==> config.mk <==
export PLATFORM = asap7
export DESIGN_NAME = pipe_hazard_ctrl
export DESIGN_NICKNAME = d
export VERILOG_FILES = /design/src/rtl/pipe_hazard_ctrl.sv
export SDC_FILE = /design/constraint.sdc
export NUM_CORES = 1
export LEC_CHECK = 0
export ABC_AREA = 1
export BUFFER_PORTS_ARGS = -buffer_cell BUFx4_ASAP7_75t_R
export CORE_MARGIN = 3
export CORE_UTILIZATION = 25
export CORNER = TC
export CTS_BUF_LIST = BUFx16f_ASAP7_75t_R
export DETAILED_ROUTE_END_ITERATION = 8
export GPL_ROUTABILITY_DRIVEN = 0
export MAX_ROUTING_LAYER = M5
export PLACE_DENSITY = 0.57
export SETUP_SLACK_MARGIN = 10.0
export SYNTH_ARGS = -nofsm -noshare
export SYNTH_HDL_FRONTEND = slang
export SYNTH_SLANG_ARGS = --single-unit
==> constraint.sdc <==
# times in ps, capacitances in fF
create_clock -name clk -period 465 [get_ports clk]
set_input_delay 0 -clock clk [delete_from_list [all_inputs] [get_ports clk]]
set_output_delay 0 -clock clk [all_outputs]
set_load 5 [all_outputs]
==> src/rtl/pipe_hazard_ctrl.sv <==
// Hazard control for a 5-stage pipeline: forwarding selects, load-use stall,
// redirect flush, and a data-memory wait with timeout and stall statistics.
module pipe_hazard_fwd (
  input  logic [4:0] rs,
  input  logic [4:0] rdm,
  input  logic [4:0] rdw,
  input  logic       regwritem,
  input  logic       regwritew,
  input  logic       en,
  output logic [1:0] sel
);
  // The M-stage value is younger, so it wins over W; x0 is hardwired zero.
  always_comb begin
    sel = 2'b00;
    if (en) begin
      if (regwritem && rdm != 5'd0 && rdm == rs)      sel = 2'b10;
      else if (regwritew && rdw != 5'd0 && rdw == rs) sel = 2'b01;
    end
  end
endmodule

module pipe_hazard_ctrl #(
  parameter int START_CYC = 2,
  parameter int WAIT_MAX  = 15
) (
  input  logic        clk,
  input  logic        rst,
  input  logic [4:0]  rs1d,
  input  logic [4:0]  rs2d,
  input  logic [4:0]  rs1e,
  input  logic [4:0]  rs2e,
  input  logic [4:0]  rde,
  input  logic [4:0]  rdm,
  input  logic [4:0]  rdw,
  input  logic        regwritem,
  input  logic        regwritew,
  input  logic [1:0]  resultsrce,
  input  logic [1:0]  pcsrce,
  input  logic        memreqm,
  input  logic        memreadym,
  output logic        stallf,
  output logic        stalld,
  output logic        flushd,
  output logic        flushe,
  output logic        stallx,
  output logic [1:0]  fwae,
  output logic [1:0]  fwbe,
  output logic        err,
  output logic [15:0] stall_cnt
);
  localparam int SW = (START_CYC > 1) ? $clog2(START_CYC) : 1;
  localparam int WW = $clog2(WAIT_MAX + 1);

  typedef enum logic [1:0] {START, RUN, MWAIT} state_t;

  state_t        state, state_nxt;
  logic [SW-1:0] start_cnt;
  logic [WW-1:0] wait_cnt;
  logic          lwstall, redirect, memwait;
  logic          start_done, wait_to, err_set;

  logic [1:0][4:0] rs_e;
  logic [1:0][1:0] fwd;

  assign rs_e = {rs2e, rs1e};

  // Operand 0 feeds ALU input A, operand 1 feeds input B; gated off in reset.
  generate
    for (genvar g = 0; g < 2; g++) begin : g_fwd
      pipe_hazard_fwd u_fwd (
        .rs        (rs_e[g]),
        .rdm       (rdm),
        .rdw       (rdw),
        .regwritem (regwritem),
        .regwritew (regwritew),
        .en        (rst),
        .sel       (fwd[g])
      );
    end
  endgenerate

  assign fwae = fwd[0];
  assign fwbe = fwd[1];

  always_comb begin
    lwstall    = (resultsrce == 2'b01) && (rde != 5'd0) && (rde == rs1d || rde == rs2d);
    redirect   = (pcsrce != 2'b00);
    memwait    = memreqm && !memreadym;
    start_done = (start_cnt == SW'(START_CYC - 1));
    wait_to    = (wait_cnt == WW'(WAIT_MAX - 1));
    state_nxt  = state;
    stallf     = 1'b0;
    stalld     = 1'b0;
    stallx     = 1'b0;
    flushd     = 1'b0;
    flushe     = 1'b0;
    err_set    = 1'b0;
    case (state)
      START: begin
        flushd = 1'b1;
        flushe = 1'b1;
        if (start_done) state_nxt = RUN;
      end
      RUN: begin
        // A memory wait freezes E, so any redirect there is picked up later.
        if (memwait) begin
          stallf    = 1'b1;
          stalld    = 1'b1;
          stallx    = 1'b1;
          state_nxt = MWAIT;
        end else begin
          stallf = lwstall && !redirect;
          stalld = lwstall && !redirect;
          flushd = redirect;
          flushe = lwstall || redirect;
        end
      end
      MWAIT: begin
        if (memreadym) begin
          stallf    = lwstall && !redirect;
          stalld    = lwstall && !redirect;
          flushd    = redirect;
          flushe    = lwstall || redirect;
          state_nxt = RUN;
        end else begin
          stallf = 1'b1;
          stalld = 1'b1;
          stallx = 1'b1;
          if (wait_to) begin
            err_set   = 1'b1;
            state_nxt = RUN;
          end
        end
      end
      default: state_nxt = START;
    endcase
  end

  always_ff @(posedge clk or negedge rst) begin
    if (!rst) begin
      state     <= START;
      start_cnt <= '0;
      wait_cnt  <= '0;
      err       <= 1'b0;
      stall_cnt <= '0;
    end else begin
      state     <= state_nxt;
      start_cnt <= (state == START && !start_done) ? start_cnt + SW'(1) : '0;
      wait_cnt  <= (state == MWAIT && !memreadym && !wait_to) ? wait_cnt + WW'(1) : '0;
      if (err_set) err <= 1'b1;
      if (stallf && stall_cnt != 16'hFFFF) stall_cnt <= stall_cnt + 16'd1;
    end
  end
endmodule
==> metrics, run 1 <==
Least-Margin Pin Slew=131 ps; CP Max Fanout=14; XOR/XNOR share of the synthesized area=16.0%; RSZ-0062 raised after global routing=no; final antenna-violating net count=0; Num CTS Buffers=3; Commonest cells post-synth=INVx1 (35), NOR2x1 (31), DFFASRHQNx1 (24); first-pass GRT wire length=1230 microns; Post-CTS Setup Inserts=0; DRC violations left=0; largest family of logic cells by synthesized area=simple AND/OR/NAND/NOR gates; asr flop ratio synth=100%; Setup CP Type=flip-flop to flip-flop; Worst VDD drop=3310 uV; Comb pwr share=53.2%; setup ws final=136 ps; total grt overflow=0; M4 wire length=71 microns; width of the die=17.3 microns; Clock Latency Late Sink=38 ps; CTS tree=built; wire per inst=1.85 microns; ys flop type=DFFASRHQNx1; complex-gate fraction of the synthesized area=13.4%; Max Cap Violations=0; worst r2r src=state[0]; die extent in y=17.3 microns; simple-gate share of the synthesized area=34.5%; max layer used=M5; unique cell type count in the Yosys netlist=31; Worst-path clk slew=12 ps; Synth Area per Inst=0.129 sq um; wire length on M2=272 microns; starting density of the core=25.7%; CTS max path bufs=2; I/O pin count=71; ranking of synthesized cells by area=DFFASRHQNx1 (28%), XNOR2x2 (11%), NOR2x1 (8.5%), AOI21x1 (5.5%), NAND2x1 (4.9%); Peak Freq=3040 MHz; Pins Over Slew Limit=0; slew margin rel.=59.0%; worst hold-check path type=input pin to flip-flop; design internal power=174 uW; synthesis-stage register bit count=24; switching share of power=42.0%; Worst setup EP type=flip-flop; vias in the first global route=2,328; critical path required time=485 ps; post-synth top area cell=DFFASRHQNx1; leakage dissipation=35.2 nW; Area Overhead vs Synth=35.6%; mapped cell area=32.1 sq um; switching pwr=126 uW; setup slack at placement=138 ps; Seq/Total Area, Yosys=28.4%; DR vias=2,309; most common cell in the netlist=INVx1; Worst Clk Skew=2.49 ps; final worst-path cycle share=70.8%; die area=300 sq um; Rows=41; fraction of layout cells with a size suffix above 1=45.4%; CTS root buffer=BUFx16f; Tot GR Track Use=4.19%; outcome=finished clean; Synth top area share=28.4%; post-route setup TNS=0 ps; worst hold path startpoint=memreadym; clk sink count=24; via/cell ratio=5.39; drt pass-1 iters=4; Mapped Cells=249; power share of the clock group=22.8%; Diodes inserted=0; Pwr per Cell Area=6890 nW/um^2; total wire length=791 microns; final number of setup-violating endpoints=0; fin crit period=329 ps; Port-buffer cells=70; htree depth=1; Hold Slack=2.30 ps; WL M3=352 microns; Nets=392; Final Hold Violating Endpoints=0; CP arrival=349 ps; fin util=34.8%; launch point of the worst path=state[0]; Startpoint Class=flip-flop; area share of fa/ha/maj cells after synthesis=0%; DR iter-0 viols=8; dpl hpwl=698 microns; part of the power in registers=24.0%; core area=125 sq um; largest net degree at the start of global routing=25; yosys warns=1
==> timing repair <==
action | CTS | global route
hold buffers | 2 | 0
resized for setup | 0 | 0
hold endpoints to repair | 24 | 0
==> power by group through the flow <==
stage / combinational, mW / sequential (mW) / clock (mW)
3_3_place_gp: 0.162 / 0.0729 / 0
3_5_place_dp: 0.162 / 0.0729 / 0
5_1_grt: 0.170 / 0.0728 / 0.0718
4_1_cts: 0.163 / 0.0721 / 0.0700
2_1_floorplan: 0.117 / 0.0719 / 0
6_report: 0.159 / 0.0719 / 0.0685
==> worst paths after layout <==
kind,cells after the start,to,slack [ps]
worst max-delay path,9,stall_cnt[6],136
worst min-delay path,3,state[1],2
worst max register to register,9,stall_cnt[6],136
worst min register to register,1,stall_cnt[11],57
max in group asynchronous,3,wait_cnt[0],414
min in group asynchronous,3,stall_cnt[9],22
==> area by class of cell <==
cell class	instances	area (sq um)
Inverter	43	2.07
Fill cell	621	81.4
Timing Repair Buffer	73	7.38
Multi-Input combinational cell	178	20.5
Tap cell	82	2.39
Clock inverter	1	0.0583
Clock buffer	3	0.962
Sequential cell	24	9.10
Tie cell	24	1.05
==> registers in the layout (all words and copies together) (netlist names) <==
register	count
err	1
state	2
start_cnt	1
wait_cnt	4
stall_cnt	16
==> logic make-up after synthesis <==
logic type | count (synthesis)
compound gates | 40
xor+xnor | 32
buf+inv | 46
flops | 24
other cells | 1
simple gates | 106
==> placed cells by master, fill, tap and decap left out <==
master       Yosys  final
XNOR2x2         23     23
NOR2x1          31     31
DFFASRHQNx1     24     24
XOR2x2           9      9
OR3x1            4      4
BUFx2            1      2
INVx3            1      1
NOR3x2           1      1
NOR2x2          10     10
BUFx4            0     70
BUFx3            0      1
AND4x1           3      3
BUFx16f          0      3
INVx2            5      6
OA21x2           8      8
AOI22x1          1      1
OR5x1            2      2
AND3x1           8      8
NAND3x1          5      5
AOI21x1         15     15
AO21x1           9      9
NAND2x2          2      2
NOR3x1           2      2
OR2x2            1      1
OAI21x1          7      7
AND2x2          16     16
TIEHIx1          1     24
OR4x1            1      1
INVx1           35     35
NAND2x1         18     18
NAND3x2          1      1
INVx4            2      2
AND2x4           1      1
==> metrics by stage <==
stage               instances  total power [mW]  cell area (sq um)
detailed placement        422             0.235               42.4
global route              428             0.314               43.5
floorplan                 272             0.189               33.1
finish                    428             0.300               43.5
CTS                       428             0.305               43.5
global placement          422             0.234               42.4
==> critical path, stage by stage, from the launching register on <==
cell and delay, ps:
DFFASRHQNx1 73, INVx3 18, NOR2x1 21, NAND2x1 28, NAND2x2 16, INVx2 10
OAI21x1 46, BUFx3 52, AND2x2 31, NOR2x2 10
==> metal layers <==
metal | global-route usage [%] | vias up
M1 | - | 944
M4 | 1.78 | 54
M6 | - | 0
M5 | 2.06 | 0
M7 | - | -
M3 | 6.10 | 105
M2 | 5.93 | 1206
Note: power is estimated with default switching activity, not from simulation.
==> run 2, diff against run 1 <==
Clock period 465 ps to 330 ps, I/O delays scaled along.
==> run 2 against run 1 <==
Net effect: clock power increased by 43%; utilization grew 0.41 points; largest power group unchanged; cell count is 1.2% higher; worst hold slack worse by 0.81 ps; clock-buffer cell count did not move; sequential share of layout area fell by 0.24 points; power increased by 44%; critical path depth shrank 1; routed wire length decreased by 1.5%; worst setup slack got worse by 100 ps; combinational power is 47% higher.
==> metrics, run 2 (synthesized netlist as in run 1, its figures left out) <==
core area=125 sq um (unchanged); Worst Clk Skew=4.48 ps (+1.99 ps); wire length on M2=268 microns (-1.5%); DR iter-0 viols=34 (+26); htree depth=1 (unchanged); clk sink count=24 (unchanged); Setup CP Type=flip-flop to output pin; DRC violations left=0 (unchanged); starting density of the core=25.7% (unchanged); total power=432 uW (+44%); Peak Freq=3350 MHz; flip-flop count of the largest register after layout=16 (unchanged); Tot GR Track Use=4.06% (-0.13 points); largest register by flop count=stall_cnt; critical path required time=330 ps (-155 ps); Port-buffer cells=70 (unchanged); fraction of layout cells with a size suffix above 1=46.2% (+0.78 points); commonest non-fill, non-tap cell in the layout=BUFx4; Diodes inserted=0 (unchanged); Num CTS Buffers=3 (unchanged); Clock Latency Late Sink=40 ps (+2 ps); Regs by FF count=stall_cnt x16, wait_cnt x4, state x2; slew margin rel.=64.3% (+5.3 points); post-route cell area=44.0 sq um (+1.2%); via/cell ratio=5.35 (-0.81%); most frequent cells in the layout=BUFx4 (70), INVx1 (35), NOR2x1 (31), DFFASRHQNx1 (24), TIEHIx1 (24); CTS max path bufs=2 (unchanged); Pwr per Cell Area=9810 nW/um^2 (+42%); Least-Margin Pin Slew=114 ps (-16.8 ps); CTS root buffer=BUFx16f; first-pass GRT wire length=1200 microns (-2.7%); total wire length=779 microns (-1.5%); die area=300 sq um (unchanged); PostCTS Resize Cnt=0 (unchanged); Final Hold Violating Endpoints=0 (unchanged); largest net degree at the start of global routing=25 (unchanged); final worst-path cycle share=90.5%; width of the die=17.3 microns (unchanged); CTS tree=built; Area Overhead vs Synth=37.2%; vias in the first global route=2,271 (-2.4%); wire per inst=1.80 microns (-2.7%); Startpoint Class=flip-flop; leakage dissipation=36.1 nW (+2.6%); Worst setup EP type=output pin; DR vias=2,317 (+0.35%); fin crit period=299 ps; Max Cap Violations=0 (unchanged); CP Max Fanout=7 (-7); final number of setup-violating endpoints=0 (unchanged); dpl hpwl=688 microns (-1.3%); die extent in y=17.3 microns (unchanged); M4 wire length=72 microns (+1.4%); total grt overflow=0 (unchanged); I/O pin count=71 (unchanged); Worst-path clk slew=12 ps (about the same); Rows=41 (unchanged); outcome=finished clean; Worst VDD drop=4120 uV (+25%); Nets=397 (+1.3%); drt pass-1 iters=4 (unchanged); worst hold-check path type=input pin to flip-flop; RSZ-0062 raised after global routing=no; CP arrival=299 ps (-50 ps); Pins Over Slew Limit=0 (unchanged); WL M3=345 microns (-2.0%); post-route setup TNS=0 ps (unchanged); final antenna-violating net count=0 (unchanged); Area after DPL=42.5 sq um (+0.34%)
[run 2: changes by cell type in the layout (fill, tap and decap cells not counted)]
cell	previous run	this run
BUFx3	1	5
BUFx6f	0	1
INVx2	6	5
INVx3	1	2
[run 2: final cells by class]
cell class	instances	area [sq um]
Fill cell	615	80.9
Multi-Input combinational cell	178	20.5
Sequential cell	24	9.10
Timing Repair Buffer	78	7.87
Tap cell	82	2.39
Inverter	43	2.07
Tie cell	24	1.05
Clock buffer	3	0.962
Clock inverter	1	0.0729
[run 2: power by group]
group	leakage [nW]	switching (mW)	internal (mW)	total, mW
clock network	1.61	0.0337	0.0643	0.0980
registers	3.71	0.0163	0.0848	0.101
logic	30.8	0.131	0.102	0.233
[run 2: timing repair]
item,in CTS,in global routing
hold endpoints to repair,24,0
setup buffers,0,4
hold buffers,2,0
setup endpoints to repair,0,2
[run 2: path summary, 6_finish.rpt]
kind	start	endpoint	slack [ps]	cells after the start
max reg2reg	stall_cnt[3]	stall_cnt[1]	37	8
max in group asynchronous	rst	wait_cnt[2]	278	3
max	state[0]	stallf	31	8
min in group asynchronous	rst	stall_cnt[13]	16	3
min reg2reg	stall_cnt[11]	stall_cnt[11]	56	1
min	memreadym	state[1]	1	3
[run 2: through the flow]
| step | instances | hold WS, ps | util [%] | setup slack [ps] |
|---|---|---|---|---|
| 2_1_floorplan | 272 | -21.2 | - | 46.6 |
| 3_3_place_gp | 423 | 16.3 | 34.0 | 33.3 |
| 3_5_place_dp | 423 | 16.5 | 34.0 | 32.6 |
| 4_1_cts | 429 | 0.559 | 35.0 | 13.4 |
| 5_1_grt | 433 | 1.31 | 35.2 | 20.0 |
| 6_report | 433 | 1.49 | 35.2 | 31.2 |
[run 2: metal layers]
layer  vias to the layer above  part of all wire, %  GRT usage (%)
M5                           0                   12           1.98
M4                          56                  9.2           1.77
M1                         953                    -              -
M7                           -                    0              -
M3                         103                   44           5.87
M2                        1205                   34           5.78
M6                           0                    0              -
[run 2: critical path, cell delays in order (launching register included)]
cell and delay [ps]:
DFFASRHQNx1 73, INVx3 18, NAND2x1 15, OR3x1 40
NAND2x2 20, INVx2 10, OAI21x1 14, BUFx3 34
BUFx4 34
==> run 3, diff against run 2 <==
Settings changed: PLACE_DENSITY 0.57 to 0.5.
==> run 3 against run 2 <==
Net effect: flip-flop and latch count unchanged; sequential power about the same; worst setup slack got worse by 4.9 ps.
==> metrics, run 3 (synthesized netlist as in run 1, its figures left out) <==
outcome=finished clean; final antenna-violating net count=0 (unchanged); final cell count without fillers=429 (-0.92%); Comb pwr share=53.4% (-0.5 points); largest net degree at the start of global routing=25 (unchanged); post-route cell area=43.8 sq um (-0.63%); Least-Margin Pin Slew=111 ps (-3.11 ps); CTS root buffer=BUFx16f; first-pass GRT wire length=1220 microns (+2.3%); Worst VDD drop=5720 uV (+39%); dpl hpwl=696 microns (+1.1%); leakage dissipation=35.7 nW (-1.2%); vias in the first global route=2,264 (-0.31%); final number of setup-violating endpoints=0 (unchanged); GRT Max-Usage Layer=M3; Rows=41 (unchanged); Port-buffer cells=70 (unchanged); Clock Latency Late Sink=37 ps (-2 ps); fin crit period=304 ps (+4.85 ps); Worst-path clk slew=12 ps (about the same); wire per inst=1.87 microns (+4.2%); total grt overflow=0 (unchanged); placed cell count=422 (-0.24%); GR Util M2=5.79% (+0.013 points); clk sink count=24 (unchanged); Final Hold Violating Endpoints=0 (unchanged); switching pwr=180 uW (-0.18%); hold path cells=3 (unchanged); fraction of layout cells with a size suffix above 1=45.5% (-0.62 points); setup ws final=26.4 ps (-4.85 ps); core area=125 sq um (unchanged); R2R cell count=9 (+1); part of the power in registers=23.6% (+0.2 points); Worst setup EP type=output pin; drt pass-1 iters=2 (-2); Pwr per Cell Area=9810 nW/um^2 (about the same); setup slack at placement=33.3 ps (+0.692 ps); design internal power=249 uW (-1.0%); Tot GR Track Use=4.16% (+0.11 points); Worst Clk Skew=2.16 ps (-2.32 ps); total power=429 uW (-0.68%); fillers=606 (-1.5%); Peak Freq=3290 MHz (-1.6%); I/O pin count=71 (unchanged); switching share of power=42.1% (+0.21 points); via/cell ratio=5.31 (-0.85%); FF-to-FF End=stall_cnt[3]; width of the die=17.3 microns (unchanged); die extent in y=17.3 microns (unchanged); global-route M3 utilization=6.54% (+0.67 points); flip-flop count of the largest register after layout=16 (unchanged); CP Max Fanout=12 (+5); DR vias=2,276 (-1.8%); M4 GRT Util=1.15% (-0.62 points); total wire length=804 microns (+3.2%); htree depth=1 (unchanged); most frequent cells in the layout=BUFx4 (71), INVx1 (35), NOR2x1 (31), DFFASRHQNx1 (24), TIEHIx1 (24); largest register by flop count=stall_cnt; DRC violations left=0 (unchanged); Setup CP Type=flip-flop to output pin; Nets=393 (-1.0%); post-route setup TNS=0 ps (unchanged); CTS max path bufs=2 (unchanged); power share of the clock group=23.0% (+0.3 points); Max Cap Violations=0 (unchanged); starting density of the core=25.7% (unchanged); Regs by FF count=stall_cnt x16, wait_cnt x4, state x2; CP arrival=304 ps (+5 ps); final worst-path cycle share=92.0% (+1.5 points); RSZ-0062 raised after global routing=no; Num CTS Buffers=3 (unchanged); die area=300 sq um (unchanged); slew margin rel.=65.2% (+0.97 points); Diodes inserted=0 (unchanged); Post-CTS Setup Inserts=0 (unchanged); hold endpoint=state[1]; worst r2r src=state[0]; worst hold path startpoint=memreadym; critical path required time=330 ps (about the same); Area Overhead vs Synth=36.3%; DR iter-0 viols=39 (+15%); commonest non-fill, non-tap cell in the layout=BUFx4; Startpoint Class=flip-flop; worst hold-check path type=input pin to flip-flop; internal reg-to-reg setup slack=35 ps (-3 ps); Pins Over Slew Limit=0 (unchanged); Area after DPL=42.4 sq um (-0.21%); CTS tree=built
==> run 3: cell type report <==
cell class                 count  area [sq um]  area share, %
timing repair buffer          74          7.60           17.4
inverter                      43          2.07           4.73
multi-input combinational    178          20.5           46.9
clock inverter                 1        0.0729          0.167
tap                           82          2.39           5.46
clock buffer                   3         0.962           2.20
sequential                    24          9.10           20.8
tie                           24          1.05           2.40
==> run 3: worst max-delay path by stage <==
stage | start | end | slack [ps] | cells past startpoint
6_report | state[0] | stalld | 26 | 8
5_1_grt | state[0] | stallf | 11 | 8
4_1_cts | state[0] | stalld | 16 | 8
3_5_place_dp | stall_cnt[0] | stall_cnt[6] | 33 | 8
3_3_place_gp | stall_cnt[0] | stall_cnt[6] | 38 | 8
2_1_floorplan | state[0] | stall_cnt[5] | 47 | 9
==> run 3: power groups by stage <==
stage               registers [mW]  logic (mW)  clock network (mW)
floorplan                    0.101       0.166                   0
global route                 0.103       0.243               0.103
finish                       0.101       0.229              0.0985
detailed placement           0.103       0.230                   0
global placement             0.103       0.229                   0
CTS                          0.102       0.231               0.100
==> run 3: metal layers <==
layer	wire length, microns	up-vias
M1	-	945
M7	0	-
M2	272	1168
M5	103	0
M3	381	104
M4	47	59
M6	0	0
==> run 3: worst max-delay path: stages (launching register included) <==
cell         delay (ps)
DFFASRHQNx1          73
INVx3                18
NAND2x1              16
OR3x1                40
NAND2x2              20
INVx2                10
OAI21x1              16
BUFx10               36
BUFx4                32
==> run 3: metrics by stage <==
stage,util [%],hold slack [ps]
finish,35.0,1.01
global route,35.0,2.09
CTS,34.9,0.392
detailed placement,33.9,16.8
global placement,33.9,16.7
floorplan,-,-21.2
==> run 3: repair_timing <==
action | in CTS | in global routing
endpoints found under the setup margin | 0 | 2
hold buffers | 2 | 0
endpoints found under the hold margin | 24 | 0
gates resized for setup | 0 | 1
